[config.mk]
export PLATFORM = asap7
export DESIGN_NAME = ball_controller
export DESIGN_NICKNAME = d
export VERILOG_FILES = /design/src/rtl/pong_pkg.sv /design/src/rtl/ball_render.sv /design/src/rtl/ball_controller.sv
export SDC_FILE = /design/constraint.sdc
export NUM_CORES = 1
export LEC_CHECK = 0
export ABC_AREA = 1
export BUFFER_PORTS_ARGS = -buffer_cell BUFx2_ASAP7_75t_R
export CAP_MARGIN = 20
export CELL_PAD_IN_SITES_DETAIL_PLACEMENT = 0
export CELL_PAD_IN_SITES_GLOBAL_PLACEMENT = 1
export CORE_ASPECT_RATIO = 0.75
export CORE_UTILIZATION = 47
export CORNER = BC
export DETAILED_ROUTE_END_ITERATION = 12
export PLACE_DENSITY = 0.87
export REMOVE_ABC_BUFFERS = 1
export SYNTH_ARGS = -nofsm -noshare
export SYNTH_HDL_FRONTEND = slang
export SYNTH_HIERARCHICAL = 1
export SYNTH_MINIMUM_KEEP_SIZE = 0
export SYNTH_SLANG_ARGS = --single-unit
[constraint.sdc]
# times in ps, capacitances in fF
create_clock -name clk -period 610 [get_ports clk]
set_clock_uncertainty 15 [all_clocks]
set_input_delay 30.5 -clock clk [delete_from_list [all_inputs] [get_ports clk]]
set_output_delay 30.5 -clock clk [all_outputs]
set_load 2 [all_outputs]
[src/rtl/pong_pkg.sv]
// Shared Pong definitions: ball FSM states and playfield geometry used by the
// ball, the paddles and the top level.
package pong_pkg;

    typedef enum logic [1:0] {
        IDLE   = 2'd0,
        PLAY   = 2'd1,
        SCORED = 2'd2
    } ball_state_t;

    localparam logic [9:0] TOP_BOUND    = 10'd136;
    localparam logic [9:0] BOTTOM_BOUND = 10'd512;
    localparam logic [9:0] SCREEN_W     = 10'd800;

endpackage

[src/rtl/ball_render.sv]
// Square sprite pixel test: drives COLOR while the scan position lies inside the
// BALL_SIZE x BALL_SIZE box whose top-left corner is (box_x_i, box_y_i).
module ball_render #(
    parameter int          BALL_SIZE = 10,
    parameter logic [11:0] COLOR     = 12'hfff
) (
    input  logic [9:0]  pix_x_i,
    input  logic [9:0]  pix_y_i,
    input  logic [9:0]  box_x_i,
    input  logic [9:0]  box_y_i,
    output logic [11:0] rgb_o
);

    localparam logic [10:0] SIZE_C = 11'(BALL_SIZE);

    logic [10:0] x_end_s;
    logic [10:0] y_end_s;
    logic        hit_s;

    // One extra bit keeps the box end from wrapping near the right/bottom edge.
    assign x_end_s = {1'b0, box_x_i} + SIZE_C;
    assign y_end_s = {1'b0, box_y_i} + SIZE_C;

    // Half-open interval test on both axes, then colour select.
    always_comb begin
        hit_s = (pix_x_i >= box_x_i) && ({1'b0, pix_x_i} < x_end_s) &&
                (pix_y_i >= box_y_i) && ({1'b0, pix_y_i} < y_end_s);
        if (hit_s) begin
            rgb_o = COLOR;
        end else begin
            rgb_o = 12'h000;
        end
    end

endmodule

[src/rtl/ball_controller.sv]
// Pong ball: position/velocity per frame tick, wall bounces, one-shot paddle
// deflection, scoring pulses and the IDLE -> PLAY -> SCORED serve sequence.
module ball_controller #(
    parameter int          BALL_SIZE    = 10,
    parameter int          START_X      = 395,
    parameter int          START_Y      = 319,
    parameter int          XSPEED       = 2,
    parameter int          MAX_XSPEED   = 6,
    parameter int          YSPEED       = 2,
    parameter int          TOP_BOUND    = int'(pong_pkg::TOP_BOUND),
    parameter int          BOTTOM_BOUND = int'(pong_pkg::BOTTOM_BOUND),
    parameter int          RIGHT_GOAL   = 799,
    parameter int          HOLD_TICKS   = 60,
    parameter logic [11:0] COLOR        = 12'hfff
) (
    input  logic        clk,
    input  logic        reset,
    input  logic        en,
    input  logic        serve,
    input  logic        l_tophit,
    input  logic        l_midhit,
    input  logic        l_bothit,
    input  logic        r_tophit,
    input  logic        r_midhit,
    input  logic        r_bothit,
    input  logic [9:0]  x,
    input  logic [9:0]  y,
    output logic [9:0]  ball_x,
    output logic [9:0]  ball_y,
    output logic        score_left,
    output logic        score_right,
    output logic        playing,
    output logic [11:0] rgb
);
    import pong_pkg::*;

    localparam logic [9:0]         START_X_C  = 10'(START_X);
    localparam logic [9:0]         START_Y_C  = 10'(START_Y);
    localparam logic [2:0]         XSPEED_C   = 3'(XSPEED);
    localparam logic [2:0]         MAXXS_C    = 3'(MAX_XSPEED);
    localparam logic signed [3:0]  YSPEED_C   = 4'(YSPEED);
    localparam logic signed [10:0] SIZE_C     = 11'(BALL_SIZE);
    localparam logic signed [10:0] TOP_C      = 11'(TOP_BOUND);
    localparam logic signed [10:0] BOTTOM_C   = 11'(BOTTOM_BOUND);
    localparam logic signed [10:0] GOAL_C     = 11'(RIGHT_GOAL);
    localparam logic [5:0]         HOLD_END_C = 6'(HOLD_TICKS - 1);

    ball_state_t       state_q, state_d;
    logic [9:0]        ball_x_q, ball_x_d, ball_y_q, ball_y_d;
    logic [2:0]        vx_mag_q, vx_mag_d;
    logic              dir_right_q, dir_right_d;
    logic signed [3:0] vy_q, vy_d;
    logic [5:0]        hold_q, hold_d;
    logic              score_l_q, score_l_d, score_r_q, score_r_d;
    logic              playing_q;

    logic              hit_top_s, hit_mid_s, hit_bot_s;
    logic signed [3:0] vy_abs_s;
    logic signed [10:0] next_x_s, next_y_s;

    // Next-state logic for the serve/play/score sequence and the per-tick update.
    always_comb begin
        state_d     = state_q;
        ball_x_d    = ball_x_q;
        ball_y_d    = ball_y_q;
        vx_mag_d    = vx_mag_q;
        dir_right_d = dir_right_q;
        vy_d        = vy_q;
        hold_d      = hold_q;
        score_l_d   = 1'b0;
        score_r_d   = 1'b0;
        hit_top_s   = 1'b0;
        hit_mid_s   = 1'b0;
        hit_bot_s   = 1'b0;
        vy_abs_s    = 4'sd0;
        next_x_s    = 11'sd0;
        next_y_s    = 11'sd0;

        case (state_q)
            IDLE: begin
                ball_x_d = START_X_C;
                ball_y_d = START_Y_C;
                if (serve) begin
                    state_d  = PLAY;
                    vx_mag_d = XSPEED_C;
                    vy_d     = 4'sd0;
                end else begin
                    state_d  = IDLE;
                end
            end
            PLAY: begin
                if (en) begin
                    // Only the paddle the ball is heading toward is honoured, so a
                    // level-held flag deflects exactly once.
                    if (dir_right_q) begin
                        hit_top_s = r_tophit;
                        hit_mid_s = r_midhit;
                        hit_bot_s = r_bothit;
                    end else begin
                        hit_top_s = l_tophit;
                        hit_mid_s = l_midhit;
                        hit_bot_s = l_bothit;
                    end
                    if (hit_top_s || hit_mid_s || hit_bot_s) begin
                        dir_right_d = ~dir_right_q;
                        vx_mag_d    = (vx_mag_q >= MAXXS_C) ? MAXXS_C : vx_mag_q + 3'd1;
                        if (hit_mid_s) begin
                            vy_d = 4'sd0;
                        end else if (hit_top_s) begin
                            vy_d = -YSPEED_C;
                        end else begin
                            vy_d = YSPEED_C;
                        end
                    end else begin
                        dir_right_d = dir_right_q;
                    end

                    if (dir_right_d) begin
                        next_x_s = $signed({1'b0, ball_x_q}) + $signed({8'd0, vx_mag_d});
                    end else begin
                        next_x_s = $signed({1'b0, ball_x_q}) - $signed({8'd0, vx_mag_d});
                    end
                    vy_abs_s = vy_d[3] ? -vy_d : vy_d;
                    next_y_s = $signed({1'b0, ball_y_q}) + $signed({{7{vy_d[3]}}, vy_d});

                    if (next_x_s <= 11'sd0) begin
                        ball_x_d    = 10'd0;
                        score_r_d   = 1'b1;
                        state_d     = SCORED;
                        dir_right_d = 1'b0;
                        hold_d      = 6'd0;
                    end else if ((next_x_s + SIZE_C) >= GOAL_C) begin
                        ball_x_d    = 10'(GOAL_C - SIZE_C);
                        score_l_d   = 1'b1;
                        state_d     = SCORED;
                        dir_right_d = 1'b1;
                        hold_d      = 6'd0;
                    end else begin
                        ball_x_d = next_x_s[9:0];
                        if (next_y_s <= TOP_C) begin
                            ball_y_d = 10'(TOP_C);
                            vy_d     = vy_abs_s;
                        end else if ((next_y_s + SIZE_C) >= BOTTOM_C) begin
                            ball_y_d = 10'(BOTTOM_C - SIZE_C);
                            vy_d     = -vy_abs_s;
                        end else begin
                            ball_y_d = next_y_s[9:0];
                        end
                    end
                end else begin
                    state_d = PLAY;
                end
            end
            SCORED: begin
                if (en) begin
                    if (hold_q == HOLD_END_C) begin
                        state_d  = IDLE;
                        hold_d   = 6'd0;
                        ball_x_d = START_X_C;
                        ball_y_d = START_Y_C;
                    end else begin
                        hold_d = hold_q + 6'd1;
                    end
                end else begin
                    state_d = SCORED;
                end
            end
            default: begin
                state_d = IDLE;
            end
        endcase
    end

    // State, kinematics and output registers.
    always_ff @(posedge clk or posedge reset) begin
        if (reset) begin
            state_q     <= IDLE;
            ball_x_q    <= START_X_C;
            ball_y_q    <= START_Y_C;
            vx_mag_q    <= XSPEED_C;
            dir_right_q <= 1'b1;
            vy_q        <= 4'sd0;
            hold_q      <= 6'd0;
            score_l_q   <= 1'b0;
            score_r_q   <= 1'b0;
            playing_q   <= 1'b0;
        end else begin
            state_q     <= state_d;
            ball_x_q    <= ball_x_d;
            ball_y_q    <= ball_y_d;
            vx_mag_q    <= vx_mag_d;
            dir_right_q <= dir_right_d;
            vy_q        <= vy_d;
            hold_q      <= hold_d;
            score_l_q   <= score_l_d;
            score_r_q   <= score_r_d;
            playing_q   <= (state_d == PLAY);
        end
    end

    assign ball_x      = ball_x_q;
    assign ball_y      = ball_y_q;
    assign score_left  = score_l_q;
    assign score_right = score_r_q;
    assign playing     = playing_q;

    ball_render #(
        .BALL_SIZE (BALL_SIZE),
        .COLOR     (COLOR)
    ) u_render (
        .pix_x_i (x),
        .pix_y_i (y),
        .box_x_i (ball_x_q),
        .box_y_i (ball_y_q),
        .rgb_o   (rgb)
    );

endmodule

Word level (Yosys, flattened, before mapping)
Cells that the tools add are included.
{"block": "op_classes", "n_addsub": 11, "magnitude_cmp": 9, "eq_ne": 11, "n_mux": 72, "bitwise_logic": 1, "reduce_logical": 14}
{"cell": "10-bit 2-to-1 mux", "n": 12}
{"cell": "10-bit case mux with 3 select lines", "n": 2}
{"cell": "4-bit 2-to-1 mux", "n": 12}
{"cell": "11-bit 2-to-1 mux", "n": 3}
{"cell": "6-bit 2-to-1 mux", "n": 5}
{"cell": "10-bit by 4-bit adder with 11-bit output (second input constant)", "n": 2}
{"cell": "11-bit by 5-bit adder with 11-bit output (second input constant)", "n": 2}
{"cell": "11-bit >= comparator (second input constant)", "n": 2}
{"cell": "10-bit by 11-bit < comparator with 1-bit output", "n": 2}
{"cell": "1-bit 2-to-1 mux", "n": 22}
{"cell": "10-bit >= comparator", "n": 2}
{"cell": "3-bit 2-to-1 mux", "n": 6}
{"cell": "12-bit 2-to-1 mux", "n": 1}
{"cell": "2-bit inequality test (second input constant)", "n": 6}
{"cell": "6-bit case mux with 2 select lines", "n": 1}
{"cell": "10-bit by 3-bit adder with 11-bit output", "n": 1}
{"cell": "11-bit by 4-bit adder with 11-bit output", "n": 1}
{"cell": "11-bit by 1-bit less-or-equal comparator with 1-bit output (second input constant)", "n": 1}
{"cell": "11-bit by 9-bit less-or-equal comparator with 1-bit output (second input constant)", "n": 1}
{"cell": "10-bit by 3-bit subtractor with 11-bit output", "n": 1}
{"cell": "2-bit 2-to-1 mux", "n": 5}
{"cell": "4-bit negator", "n": 2}
{"cell": "4-bit case mux with 2 select lines", "n": 1}
{"cell": "4-bit AND reduction", "n": 2}
{"cell": "18 further kinds", "n": 23}
{"block": "word_totals", "regBits": 39, "input_bits": 30, "out_inout_bits": 35, "wordCells": 128}

Longest topological paths before layout
Gate-level depths: netlist of the first run.
{"block": "logic_depth", "word_depth": 19, "ltp_mapped": 26, "ltp_nobuf": 26}

By module
The synthesis of the first run kept the hierarchy.
{"module": "ball_controller", "n_inst": 1, "cells_each": 529, "area_each_um2": 63.496, "seq_area_each_um2": 14.405}
{"module": "ball_render", "n_inst": 1, "cells_each": 212, "area_each_um2": 20.981, "seq_area_each_um2": 0.000}

Worst setup path before layout of the first run
Ideal clock, no wire load.
{"block": "synth_timing", "path_kind": "flip-flop to flip-flop", "start": "reg dir_right_q", "end": "reg ball_y_q[7], in the netlist ball_y[7]", "setup_ps": 14.9, "arrival_time_ps": 464.1, "required_time_ps": 580.1, "slack_ps": 116.0, "path_stages_with_launch": 26, "n_path_buf": 2, "synth_period_minus_slack_ps": 494.0, "path_cell_list": "DFFASRHQNx1 -> BUFx12f -> AND2x4 -> NOR2x2 -> NAND2x2 -> NOR2x2 -> INVx2 -> NAND2x2 -> OAI21x1 -> INVx2 -> NOR2x1 -> FAx1 -> FAx1 -> INVx1 -> OR2x2 -> NAND2x1 -> NAND3x1 -> NOR2x1 -> NAND2x1 -> OAI21x1 -> NOR3x2 -> OAI21x1 -> NAND2x2 -> BUFx6f -> NAND2x2 -> NAND2x2"}
{"block": "synth_between", "elab_chain_len": 17, "word_cells_on_any_way": 44, "cone_classes": "add/sub (5); order compare (4); eq/ne (2); mux (29); bitwise (1); reduce/logical (3)"}
{"item": "from (decl)", "line_no": "ball_controller.sv:51", "rtl": "logic dir_right_q, dir_right_d;"}
{"item": "from (signal assigned)", "line_no": "ball_controller.sv:192", "rtl": "dir_right_q <= dir_right_d;"}
{"item": "1-bit 2-to-1 mux", "line_no": "ball_controller.sv:95", "rtl": "if (dir_right_q) begin"}
{"item": "1-bit 2-to-1 mux", "line_no": "ball_controller.sv:92", "rtl": "if (en) begin"}
{"item": "1-bit 2-to-1 mux", "line_no": "ball_controller.sv:79", "rtl": "case (state_q)"}
{"item": "4-bit 2-to-1 mux or 1-bit logical OR (tied branches)", "line_no": "ball_controller.sv:109, ball_controller.sv:104"}
{"item": "4-bit 2-to-1 mux or 1-bit logical OR (tied branches)", "line_no": "ball_controller.sv:107, ball_controller.sv:104"}
{"item": "4-bit 2-to-1 mux", "line_no": "ball_controller.sv:104", "rtl": "if (hit_top_s || hit_mid_s || hit_bot_s) begin"}
{"item": "4-bit 2-to-1 mux", "line_no": "ball_controller.sv:92"}
{"item": "4-bit 2-to-1 mux", "line_no": "ball_controller.sv:79"}
{"item": "11-bit by 4-bit adder with 11-bit output", "line_no": "ball_controller.sv:124", "rtl": "next_y_s = $signed({1'b0, ball_y_q}) + $signed({{7{vy_d[3]}}, vy_d});"}
{"item": "11-bit by 5-bit adder with 11-bit output", "line_no": "ball_controller.sv:143", "rtl": "end else if ((next_y_s + SIZE_C) >= BOTTOM_C) begin"}
{"item": "11-bit >= comparator", "line_no": "ball_controller.sv:143"}
{"item": "10-bit 2-to-1 mux", "line_no": "ball_controller.sv:143"}
{"item": "10-bit 2-to-1 mux", "line_no": "ball_controller.sv:140", "rtl": "if (next_y_s <= TOP_C) begin"}
{"item": "10-bit 2-to-1 mux", "line_no": "ball_controller.sv:132", "rtl": "end else if ((next_x_s + SIZE_C) >= GOAL_C) begin"}
{"item": "10-bit 2-to-1 mux", "line_no": "ball_controller.sv:126", "rtl": "if (next_x_s <= 11'sd0) begin"}
{"item": "10-bit 2-to-1 mux", "line_no": "ball_controller.sv:92"}
{"item": "10-bit case mux with 3 select lines", "line_no": "ball_controller.sv:79"}
{"item": "to (signal assigned)", "line_no": "ball_controller.sv:190", "rtl": "ball_y_q <= ball_y_d;"}
{"item": "to (decl)", "line_no": "ball_controller.sv:49", "rtl": "logic [9:0] ball_x_q, ball_x_d, ball_y_q, ball_y_d;"}
Parallel ways exist; a longest one is shown, timed or not. The select of a mux whose other input is x is not followed.
A chain may end at the register's enable or synchronous reset.

Worst setup path after layout of the first run
{"block": "layout_timing", "start": "reg dir_right_q", "end": "reg ball_y_q[6], in the netlist ball_y[6]"}
The elaborated chain is that of the path after synthesis.

==> results by stage, run 1 <==
Clock network:
- CTS built an H-tree with a depth of 2.
- The worst-skew pair later-pin latency is 43 ps.
- Buffers inserted during clock tree synthesis total 5.
- The total of cells resized after clock tree synthesis is 0.
- Buffers inserted to repair hold after CTS numbered 0.
- The tree is rooted in a BUFx4.
- The maximum buffer depth of the clock tree is 2.
- The number of buffers added for setup after CTS is 0.
- The TritonCTS clock tree is built.
- The TritonCTS sink count is 38.
- The clock-pin slew on the worst setup and hold paths is 18 ps.

Yosys:
- The share of synthesized registers carrying an async set or reset is 100%.
- Yosys printed 33 warnings.
- By area the synthesized netlist is led by DFFASRHQNx1, NAND2x1, OAI21x1, AOI21x1, NOR2x1.
- The most used flip-flop cell after synthesis is DFFASRHQNx1.
- The netlist uses 44 different library cells.
- The top cell type by area accounts for 17.1% of the synthesized area.
- After synthesis the netlist holds a flip-flop and latch count of 38.
- The synthesized netlist cell count is between 700 and 800.
- Yosys instantiated no cell more often than INVx1.
- A synthesized cell averages 0.114 sq um.
- The post-synthesis sequential area ratio is between 15 and 20%.
- In this run the cell area of the synthesized design comes to 84.5 sq um.
- DFFASRHQNx1 takes more of the synthesized area than any other cell.
- By count the netlist is led by INVx1, NAND2x1, NOR2x1.

Worst setup path:
- The sort of element at the end of the critical path is a flip-flop.
- The startpoint class of the critical path is a flip-flop.
- The origin of the critical flop-to-flop path is dir_right_q$_DFFE_PP1P_.
- The source of the critical timing path is dir_right_q$_DFFE_PP1P_.
- STA puts the critical path data arrival time at 584 ps.
- In this run the worst path has a maximum fanout of 11.
- The class of the most critical setup path is flip-flop to flip-flop.
- At the worst endpoint, the required time is 624 ps.

Cells and area:
- The repair_antennas step left the layout with diodes totalling 0.
- Compared with the post-synthesis result, the final layout area differs by 8.63%.
- Fill cells in the final layout number 993.
- The number of nets in the layout is 858.
- The share of cells above drive strength 1 is 26.5%.

STA:
- In the final timing run, aggregate negative setup slack is 0 ps.
- The final hold violation count is 0.
- The final critical-path share of the clock period is 93.5%.
- The transition time of the tightest slew-check pin is between 100 and 150 ps.
- The clock period could shrink to about 570 ps.
- The total setup violations reported at the end of the flow is 0.
- Static timing analysis puts the maximum clock frequency at approximately 1800 MHz.
- Setup repair after global routing left no endpoint under its margin.
- The worst slew margin relative to its limit is 61.7%.
- The number of pins exceeding their max-slew limit in the final report came to 0.

Die:
- The die covers around 240 sq um.
- The floorplan step defined a core boundary enclosing 175 sq um.
- The vertical die dimension is 13.6 um.
- The width of the die is 17.5 um.
- The count of pins on the block boundary is between 60 and 70.
- The initial utilization of the core area, before any placement, comes to 48.2%.
- After floorplanning, the core was divided into 42 placement rows.

Drt:
- The M3 routed wirelength is about 700 um.
- The final wirelength is 1.51 mm.
- The total via count in the routed design is 5,992.
- For this block, wires on M2 add up to between 600 and 700 um.
- The remaining antenna violation count after routing is 0.
- In the routed design, unresolved DRC markers number 0.
- After detailed routing, the average wire length per cell comes to 1.66 um.
- The wire length on M4 is 109 um.
- The via density per instance is 6.58.
- The detailed-router iteration count before antenna repair is 4.
- The highest metal layer carrying signal wires in the routed design is M5.
- After the first detailed-routing iteration, the DRC count stood at between 100 and 150.

Global route:
- The number of global-route vias before repair was 5,578.
- Global routing finished with a remaining overflow of 0.
- In the global route stage, overall resource usage came out at around 8%.
- The wire length of the first global-routing pass is 2.54 mm.
- Entering global routing, the biggest net connects 39 pins.

Flow run:
- Across the run, the number of max-cap violations was 0.

Placement:
- The port buffer count is 64.
- The congestion estimate from routability-driven global placement came to approximately 0.56.
- After legalization and detailed placement, the total HPWL measured about 1.3 mm.

Run status:
- The flow ran to the end, and the final reports show no timing, DRC or antenna violations.

Worst hold path:
- The path category of the worst min-delay check is input port to flip-flop.
- In this run the most critical hold path is launched from en.
worst paths after layout:
kind / cells past startpoint / slack, ps / endpoint
max in group asynchronous: 4 / 512 / ball_y[8]$_DFFE_PP1P_
setup reg to reg: 24 / 40 / ball_y[6]$_DFFE_PP0P_
hold reg to reg: 1 / 27 / ball_y[9]$_DFFE_PP0P_
setup / recovery: 24 / 40 / ball_y[6]$_DFFE_PP0P_
min in group asynchronous: 4 / 6 / vy_q[0]$_DFFE_PP0P_
hold / removal: 4 / 1 / state_q[1]$_DFF_PP0_
cells in the final DEF, fill, tap and decap left out, drive strengths merged, types with 24 or more instances in the layout:
| cell | synthesis | layout |
|---|---|---|
| AOI21 | 55 | 55 |
| INV | 142 | 145 |
| AND3 | 24 | 24 |
| DFFASRHQN | 38 | 38 |
| TIEHI | 1 | 38 |
| NOR2 | 81 | 81 |
| NAND3 | 27 | 27 |
| AO21 | 29 | 29 |
| XOR2 | 35 | 35 |
| AND2 | 28 | 28 |
| OAI21 | 60 | 60 |
| BUF | 27 | 72 |
| NAND2 | 112 | 112 |
kinds of logic after synthesis:
group | Yosys count | share of synthesized area, %
buffers and inverters | 169 | 10.6
AND/OR/NAND/NOR | 294 | 36.5
adder cells (fa/ha/maj) | 10 | 1.81
flip-flops | 38 | 17.1
XOR/XNOR | 47 | 8.97
AO/OA/AOI/OAI | 182 | 24.9
other | 1 | 0.0518
flip-flops by register name, summed over array words and instances (netlist names):
signal	cells
ball_x	10
ball_y	10
dir_right_q	1
hold_q	6
playing	1
score_left	1
score_right	1
state_q	1
vx_mag_q	3
vy_q	4
final cells by class:
class / count / area, sq um / share of cell area (%)
Sequential cell: 38 / 14.4 / 15.7
Timing Repair Buffer: 67 / 4.91 / 5.35
Clock buffer: 5 / 0.510 / 0.556
Inverter: 142 / 6.55 / 7.13
Tie cell: 38 / 1.66 / 1.81
Tap cell: 84 / 2.45 / 2.67
Multi-Input combinational cell: 533 / 61.0 / 66.5
Clock inverter: 3 / 0.248 / 0.270
worst max-delay path: stages, from the launching register on:
cell and delay (ps):
DFFASRHQNx1 65, BUFx3 30, INVx6 9, NAND2x2 8, NAND2x2 24, INVx5 14, NAND3x1 21, NAND2x2 15
OAI21x1 18, INVx2 10, NOR2x1 16, FAx1 31, FAx1 50, INVx1 18, OR2x2 20, NAND2x1 8
NAND3x1 18, NOR2x1 13, NAND2x1 10, OAI21x1 12, NOR3x2 20, OAI21x1 26, NAND2x2 38, INVx1 25
OAI21x1 13
metal layers:
| metal | global-route usage [%] | up-vias |
|---|---|---|
| M2 | 20.8 | 3235 |
| M5 | 1.39 | 0 |
| M4 | 1.24 | 49 |
| M7 | 0 | - |
| M6 | 0 | 0 |
| M3 | 14.9 | 252 |
| M1 | - | 2456 |
metrics by stage:
step                utilization, %  hold slack (ps)  instances  area, sq um  setup slack, ps
floorplan                        -             23.5        751         83.6             58.6
global placement              51.9             26.9        901         90.9             49.9
detailed placement            51.9             26.4        901         90.9             44.3
CTS                           52.4            0.248        909         91.7             41.7
global route                  52.4             1.82        910         91.8             16.8
finish                        52.4             1.38        910         91.8             39.9
Power of run 1 is not shown: default switching activity piles up to over one toggle a cycle in this logic, so the estimate is an artifact.
==> inputs of run 2 (changes only) <==
--- a/config.mk
+++ b/config.mk
@@ -15,7 +15,6 @@
 export CORNER = BC
 export DETAILED_ROUTE_END_ITERATION = 12
 export PLACE_DENSITY = 0.87
-export REMOVE_ABC_BUFFERS = 1
 export SYNTH_ARGS = -nofsm -noshare
 export SYNTH_HDL_FRONTEND = slang
 export SYNTH_HIERARCHICAL = 1
==> run 2 against run 1 <==
Die area is the same. Cell count is the same. Non-clock buffer count is the same. Via count is essentially flat. Critical endpoint is now ball_y[3]$_DFFE_PP1P_.
==> results by stage, run 2 (synthesized netlist as in run 1, its figures left out) <==
Run status:
- The run finished with clean final reports.

Global route:
- The aggregate global-route resource usage came to 7.84% (-0.050 points).
- The number of global-route vias before repair is 5,483 (-1.7%).
- The wire length of the first global-routing pass is 2.51 mm (-1.1%).
- The aggregate global routing overflow came to 0 (unchanged).
- The maximum number of pins on one net before global-route repair came to 39 (unchanged).

Drt:
- The number of remaining DRC errors is 0 (unchanged).
- The length of routed wiring on M2 is 663 um (-2.6%).
- The remaining antenna violation count after routing is 0 (unchanged).
- The detailed-router iteration count before antenna repair came to 3 (-1).
- The M3 routed wirelength is 662 um (-2.8%).
- The post-detailed-route wirelength per cell is 1.64 um (-1.3%).
- The final wirelength is 1.49 mm (-1.3%).
- The via density per instance is 6.58 (about the same).
- The wire length on M4 is 138 um (+27%).
- The total via count in the routed design is 5,991 (-0.017%).
- The DRC violation total after the first TritonRoute iteration is 101 (-30%).

STA:
- The timing-limited maximum frequency is 1790 MHz (+1.8%).
- The summed negative setup slack over all endpoints was 0 ps (unchanged).
- The total setup violations reported at the end of the flow is 0 (unchanged).
- The transition time of the tightest slew-check pin is 128 ps (+4.94 ps).
- The final hold violation count is 0 (unchanged).
- The number of pins exceeding their max-slew limit in the final report is 0 (unchanged).
- The clock period minus worst slack was 560 ps (-9.90 ps).
- The worst hold slack is 1.44 ps (+0.0619 ps).
- Setup repair after global routing left no endpoint under its margin.
- The final critical-path share of the clock period is 91.8% (-1.6 points).
- The worst slew margin relative to its limit is 60.1% (-1.5 points).

Worst setup path:
- The endpoint arrival time on the critical path was 575 ps (-9 ps).
- The setup slack on the worst flop-to-flop path came to 50 ps (+10 ps).
- The startpoint class of the critical path is a flip-flop.
- The source of the critical timing path is dir_right_q$_DFFE_PP1P_.
- The largest fanout on the critical path is 11 (unchanged).
- The largest incremental delay on the critical path is 53 ps (-12 ps).
- By startpoint and endpoint, the worst setup path is classified as flip-flop to flip-flop.
- The most repeated library cell on the critical path is OAI21x1.
- The library cell contributing the largest single delay on the critical path is FAx1.
- The sort of element at the end of the critical path is a flip-flop.
- The worst register-to-register path ends at ball_y[3]$_DFFE_PP1P_.
- The origin of the critical flop-to-flop path is dir_right_q$_DFFE_PP1P_.
- The worst reg2reg path depth is 25 (+4.2%).
- The critical path required time is 625 ps (about the same).
- The capturing element of the worst setup path is ball_y[3]$_DFFE_PP1P_.

Die:
- The die area is 238 sq um (unchanged).
- The number of placement rows is 42 (unchanged).
- The starting density of the core is 48.2% (unchanged).
- The count of pins on the block boundary was 65 (unchanged).
- The width of the die is 17.5 um (unchanged).
- The vertical die dimension is 13.6 um (unchanged).
- The core box area was 175 sq um (unchanged).

Clock network:
- The worst-skew pair later-pin latency was 43 ps (about the same).
- In this run the clock root is driven by a BUFx4.
- The number of CTS-inserted buffers is 5 (unchanged).
- The clock-pin slew on the worst setup and hold paths is 18 ps (about the same).
- TritonCTS built the clock tree.
- The TritonCTS sink count is 38 (unchanged).
- The total of cells resized after clock tree synthesis was 0 (unchanged).
- The maximum level of the CTS H-tree is 2 (unchanged).
- The maximum buffer depth of the clock tree is 2 (unchanged).

Cells and area:
- The number of nets in the layout was 858 (unchanged).
- The layout-stage area growth over the synthesis result is 8.63% (unchanged).
- The number of antenna repair diodes came to 0 (unchanged).
- The most frequent standard cell in the layout excluding fill and tap cells is INVx1.
- The share of cells above drive strength 1 is 26.5% (unchanged).
- The library cells used most frequently in the layout, excluding fill and tap cells, are INVx1, NAND2x1, NOR2x1.

Worst hold path:
- The worst hold path belongs to the class input port to flip-flop.
- The beginning of the worst hold path is en.

Placement:
- The port buffer count is 64 (unchanged).
- The final HPWL from detailed placement is 1.27 mm (-1.5%).
- The final RePlAce weighted congestion was 0.570 (+0.96%).

Flow run:
- The count of maximum capacitance violations came to 0 (unchanged).
run 2: worst min-delay path by stage:
| stage | end | slack [ps] | depth (start not counted) |
|---|---|---|---|
| global route | state_q[1]$_DFF_PP0_ | 2 | 4 |
| CTS | state_q[1]$_DFF_PP0_ | 0.9 | 4 |
| floorplan | ball_y[3]$_DFFE_PP1P_ | 23 | 1 |
| finish | state_q[1]$_DFF_PP0_ | 1 | 4 |
| global placement | ball_y[9]$_DFFE_PP0P_ | 27 | 1 |
| detailed placement | ball_y[9]$_DFFE_PP0P_ | 28 | 1 |
run 2: critical path, delay by kind of cell (launching register included):
| kind | cells | cell delay [ps] |
|---|---|---|
| simple gates | 13 | 227 |
| buf+inv | 6 | 99 |
| fa+ha+maj | 2 | 90 |
| compound gates | 4 | 68 |
| flops | 1 | 40 |
run 2: through the flow:
stage	worst slack, ps	cell area (sq um)	util, %	std cells
floorplan	116	86.1	-	778
CTS	51.2	91.7	52.4	909
detailed placement	52.9	90.9	51.9	901
global route	22.7	91.8	52.4	910
finish	49.8	91.8	52.4	910
global placement	63.8	90.9	51.9	901
run 2: final cells by class:
class                      instances  area [sq um]
clock buffer                       5         0.510
sequential                        38          14.4
multi-input combinational        533          61.0
inverter                         142          6.55
tie                               38          1.66
tap                               84          2.45
timing repair buffer              67          4.91
fill                            1024          83.4
clock inverter                     3         0.248
run 2: routing by layer:
layer / GRT usage, % / up-vias / share of wire [%]
M3: 14.4 / 285 / 44
M1: - / 2454 / -
M7: 0 / - / 0
M5: 1.04 / 0 / 1.7
M4: 1.27 / 39 / 9.3
M2: 21.3 / 3213 / 44
M6: 0 / 0 / 0
run 2: what timing repair did:
item | 4_1_cts | 5_1_grt
setup buffers | 0 | 0
hold endpoints to repair | 0 | 1
hold buffers | 0 | 1
Power of run 2 is left out for the same reason.
